**src/rtl/aes_byte_packer.sv**
```systemverilog
// Byte-to-block packer in front of an AES-128 core: gathers 16 bytes into a
// 128-bit word and hands it over either as a key load or as a data block.
module aes_byte_packer (
  input  logic         clk,
  input  logic         rstn,
  input  logic         s_valid,
  input  logic [7:0]   s_data,
  input  logic         s_is_key,
  input  logic         s_abort,
  output logic         s_ready,
  input  logic         rk_ready,
  output logic [127:0] key_out,
  output logic         key_load,
  output logic [127:0] blk_out,
  output logic         blk_valid,
  output logic [4:0]   byte_cnt
);

  localparam logic [1:0] FILL      = 2'd0;
  localparam logic [1:0] EMIT_KEY  = 2'd1;
  localparam logic [1:0] WAIT_RK   = 2'd2;
  localparam logic [1:0] HOLD_DATA = 2'd3;

  logic [1:0]   state_q, state_d;
  logic [4:0]   cnt_q, cnt_d;
  logic         kind_q, kind_d;
  logic         wait_first_q, wait_first_d;
  logic [127:0] shreg_q, shreg_d;
  logic [127:0] key_q, key_d;
  logic [127:0] blk_q, blk_d;
  logic         hs_s;

  // Handshake qualifiers and pulse outputs; pulses are forced low while in reset.
  always_comb begin
    s_ready   = rstn && (state_q == FILL);
    hs_s      = s_valid && s_ready;
    key_load  = rstn && (state_q == EMIT_KEY);
    blk_valid = rstn && (state_q == HOLD_DATA) && rk_ready;
    byte_cnt  = cnt_q;
  end

  // Word outputs track the shift register during their pulse and hold afterwards.
  always_comb begin
    if (key_load) begin
      key_out = shreg_q;
    end else begin
      key_out = key_q;
    end
    if (blk_valid) begin
      blk_out = shreg_q;
    end else begin
      blk_out = blk_q;
    end
  end

  // Next-state logic for the packing FSM.
  always_comb begin
    state_d      = state_q;
    cnt_d        = cnt_q;
    kind_d       = kind_q;
    wait_first_d = wait_first_q;
    shreg_d      = shreg_q;
    key_d        = key_q;
    blk_d        = blk_q;
    case (state_q)
      FILL: begin
        // Abort wins over a byte offered in the same cycle.
        if (s_abort) begin
          cnt_d = 5'd0;
        end else if (hs_s) begin
          shreg_d = {shreg_q[119:0], s_data};
          cnt_d   = cnt_q + 5'd1;
          if (cnt_q == 5'd0) begin
            kind_d = s_is_key;
          end else begin
            kind_d = kind_q;
          end
          if (cnt_q == 5'd15) begin
            if (kind_q) begin
              state_d = EMIT_KEY;
            end else begin
              state_d = HOLD_DATA;
            end
          end else begin
            state_d = FILL;
          end
        end else begin
          cnt_d = cnt_q;
        end
      end
      EMIT_KEY: begin
        key_d        = shreg_q;
        wait_first_d = 1'b1;
        state_d      = WAIT_RK;
      end
      WAIT_RK: begin
        // The core drops rk_ready a cycle after the load; ignore the stale level.
        if (wait_first_q) begin
          wait_first_d = 1'b0;
        end else if (rk_ready) begin
          state_d = FILL;
          cnt_d   = 5'd0;
        end else begin
          state_d = WAIT_RK;
        end
      end
      HOLD_DATA: begin
        if (rk_ready) begin
          blk_d   = shreg_q;
          state_d = FILL;
          cnt_d   = 5'd0;
        end else begin
          state_d = HOLD_DATA;
        end
      end
      default: begin
        state_d = FILL;
        cnt_d   = 5'd0;
      end
    endcase
  end

  // State registers with synchronous active-low reset.
  always_ff @(posedge clk) begin
    if (!rstn) begin
      state_q      <= FILL;
      cnt_q        <= 5'd0;
      kind_q       <= 1'b0;
      wait_first_q <= 1'b0;
      shreg_q      <= 128'd0;
      key_q        <= 128'd0;
      blk_q        <= 128'd0;
    end else begin
      state_q      <= state_d;
      cnt_q        <= cnt_d;
      kind_q       <= kind_d;
      wait_first_q <= wait_first_d;
      shreg_q      <= shreg_d;
      key_q        <= key_d;
      blk_q        <= blk_d;
    end
  end

endmodule

```
**config.mk**
```make
export PLATFORM = ihp-sg13g2
export DESIGN_NAME = aes_byte_packer
export DESIGN_NICKNAME = d
export VERILOG_FILES = /design/src/rtl/aes_byte_packer.sv
export SDC_FILE = /design/constraint.sdc
export NUM_CORES = 1
export LEC_CHECK = 0
export ABC_AREA = 0
export ABC_CLOCK_PERIOD_IN_PS = 2700
export BUFFER_PORTS_ARGS = -buffer_cell sg13g2_buf_2
export CAP_MARGIN = 20
export CORE_MARGIN = 30
export CORE_UTILIZATION = 50
export CTS_CLUSTER_DIAMETER = 30
export DETAILED_ROUTE_END_ITERATION = 16
export PLACE_DENSITY = 0.73
export SLEW_MARGIN = 20
export SYNTH_ARGS = -nofsm -noshare
export SYNTH_HDL_FRONTEND = slang
export SYNTH_SLANG_ARGS = --single-unit
```
**constraint.sdc**
```tcl
create_clock -name clk -period 2.7 [get_ports clk]
set_clock_uncertainty 0.2 [all_clocks]
set_input_delay 0.81 -clock clk [delete_from_list [all_inputs] [get_ports clk]]
set_output_delay 0.81 -clock clk [all_outputs]
set_load 0.02 [all_outputs]
```
==> impl_metrics.json <==
{
  "run_status": "complete, but fails checks",
  "violations": "fanout limit, setup timing",
  "tap_cells": 0,
  "final_antenna_net_count": 0,
  "nFillCells": 2632,
  "grt_use_total_pct": 10.22,
  "synth_cell_types": 33,
  "ys_seq_area_share_pct": 56.54,
  "rsz0062_at_grt": "true",
  "core_um2": 66990,
  "die_h_um": 321.0,
  "cts.path.max_buffers": 4,
  "fin_crit_ps": 2768,
  "drive_gt1_share_pct": 22.23,
  "num_vias": 15536,
  "vias_per_cell": 5.597,
  "avgSynthCellArea_um2": 18.34,
  "place.gp.congestion": 0.5657,
  "grt_antenna_before_repair": 0,
  "crit_path_start": "rk_ready",
  "final_nets": 2708,
  "power.density_nw_per_um2": 408.9,
  "clkSlewWorstSetupHoldPaths_ps": 20,
  "wl_per_cell_um": 29.98,
  "ir_worst_vdd_mv": 8.681,
  "crit_type": "primary input to primary output",
  "synth_cells": 1857,
  "drt_iter0_drc": 860,
  "cts_buffers": 166,
  "antenna_cells": 0,
  "p_leak_nw": 1618,
  "cts_sinks": 393,
  "cpMaxStageDelayCell": "or2_2",
  "grt_pass1_vias": 15915,
  "r2r_start": "state_q[1]$_SDFFE_PN0P_",
  "cts_tree": "built",
  "root_buffer": "buf_8",
  "hold_ws_ps": 97.93,
  "start_util_pct": 50.84,
  "cap_violations": 0,
  "worstHoldStart": "blk_q[39]$_SDFFE_PN0P_",
  "cpMostUsedCell": "buf_8",
  "hold_path.class": "flop to flop",
  "final_util_pct": 73.72,
  "finalWirelength_um": 83220,
  "die_x_um": 321.0,
  "num_rows": 68,
  "grt_overflow": 0,
  "period_share_pct": 102.5,
  "synth_warnings": 1,
  "syn_area_um2": 34060,
  "cp_max_fo": 8,
  "die-area_um2": 103000,
  "critical_path.max_stage_delay_ps": 210,
  "setup_slack_ps": -67.80,
  "postCtsHoldBufs": 0,
  "cp_cell_sequence": "buf_8 -> nand3_1 -> or2_2 -> buf_2 -> buf_4 -> buf_8 -> mux2_1 -> buf_8",
  "slew_headroom_pct": 79.38,
  "hold_viol": 0,
  "grt_max_degree": 17,
  "synthToLayoutAreaGrowth_pct": 45.01,
  "firstDrtPassIters": 5,
  "clk_latency_ps": 490,
  "cp.required_ps": 1690,
  "setup_viol": 123,
  "io_pins": 278,
  "port_buffers": 277,
  "htreeDepth": 5,
  "arrival_ps": 1760,
  "drc_errors": 0,
  "maxSlewViolCount": 0,
  "drv_fanout": 1,
  "synth_seq_cells": 393,
  "worst_pin_slew_ps": 517.0,
  "cp-start-kind": "primary input",
  "endpoint_kind": "primary output",
  "hpwl_um": 60850,
  "grt_pass1_wl_um": 122500,
  "max_freq_ghz": 0.3613
}
-- routing by layer --
layer / share of wire, % / routed length [um] / track usage [%]
Metal5: 0.0036 / 3 / 0
Metal4: 3.3 / 2746 / 0.1111
Metal3: 42 / 35360 / 15.83
Metal2: 54 / 45110 / 25.99
-- layout by cell type, fill, tap and decap left out, types with 4 or more instances in the layout --
master and n:
a22oi_1 257, buf_1 146, dfrbpq_1 392, buf_2 244, buf_8 150, mux2_2 4
buf_4 22, inv_1 293, o21ai_1 5, buf_16 163, inv_2 26, nand3b_1 4
a21oi_1 135, nand2_1 257, mux2_1 252, nand3_1 4, tiehi 393
-- where the power goes --
part / internal [W] / switching [W] / total [W]
Clock: 0.00907 / 0.00298 / 0.0121
Sequential: 0.00791 / 0.00000787 / 0.00791
Combinational: 0.0000496 / 0.000178 / 0.000228
-- critical path: cells and delay by family --
family	cells	cell delay (ps)
buf+inv	5	460
simple gates	2	320
mux	1	170
-- cell type report --
cell class	instances	area [um^2]	share of cell area, %
clock buffers	191	7640	15.47
flip-flops and latches	393	19250	38.98
multi-input cells	944	10950	22.16
repair buffers	534	6884	13.94
inverters	262	1441	2.917
tie cells	393	2852	5.775
clock inverters	59	372.0	0.7531
-- Yosys cell counts, drive strengths merged --
cell    instances  area [um^2]
a21oi         135         1225
nand3b          4        50.80
inv           262         1433
and4            1        14.52
a221oi          1        14.52
nor3            1        9.072
nor4            1        10.89
or3             2        25.40
and3            1        12.70
nand2b          2        18.14
buf           257         2429
nand3           4        36.29
nand4           3        32.66
o21ai           5        45.36
nor2b           2        21.77
tiehi           1        7.258
nand2         258         1876
or2             2        18.14
nor2            5        43.55
dfrbpq        393        19250
a22oi         257         2788
mux2          256         4645
a21o            1        12.70
and2            3        27.22
-- state kept, by name, summed over array words and instances (netlist names) --
| register | count |
|---|---|
| kind_q | 1 |
| blk_q | 128 |
| shreg_q | 128 |
| wait_first_q | 1 |
| byte_cnt | 5 |
| state_q | 2 |
| key_q | 128 |
-- cells by family (layout without fill, tap and decap cells) --
family                 after synthesis  in the layout  share of synthesized area, %
buffers and inverters              519           1046                         11.34
AO/OA/AOI/OAI                      399            399                         12.00
flip-flops                         393            393                         56.54
AND/OR/NAND/NOR                    289            289                         6.453
multiplexers                       256            256                         13.64
other                                1            393                       0.02131
-- repair_timing --
item                                    CTS  global route
resized for setup                        92            32
pin swaps                                 1             1
endpoints found under the setup margin  124           173
setup buffers                             8             2
-- worst paths after layout --
| path | end | slack, ps | cells past startpoint |
|---|---|---|---|
| setup / recovery | blk_out[114] | -70 | 8 |
| hold reg to reg | blk_q[39]$_SDFFE_PN0P_ | 100 | 2 |
| hold / removal | blk_q[39]$_SDFFE_PN0P_ | 100 | 2 |
| setup reg to reg | blk_q[83]$_SDFFE_PN0P_ | 520 | 11 |
-- through the flow --
step / area (um^2) / power, W / TNS, ps / instances / setup WS [ps]
final: 49390 / 0.02019 / -3356 / 2776 / -67.80
after floorplan: 36900 / 0.008117 / 0 / 2249 / 96.04
after global routing: 49390 / 0.02056 / -11250 / 2776 / -123.1
after detailed placement: 39710 / 0.008176 / -8223 / 2516 / -112.5
after CTS: 48970 / 0.02019 / -4209 / 2774 / -59.68
after global placement: 39700 / 0.008172 / -7437 / 2515 / -96.83
Power figures use the tool's default switching activity.
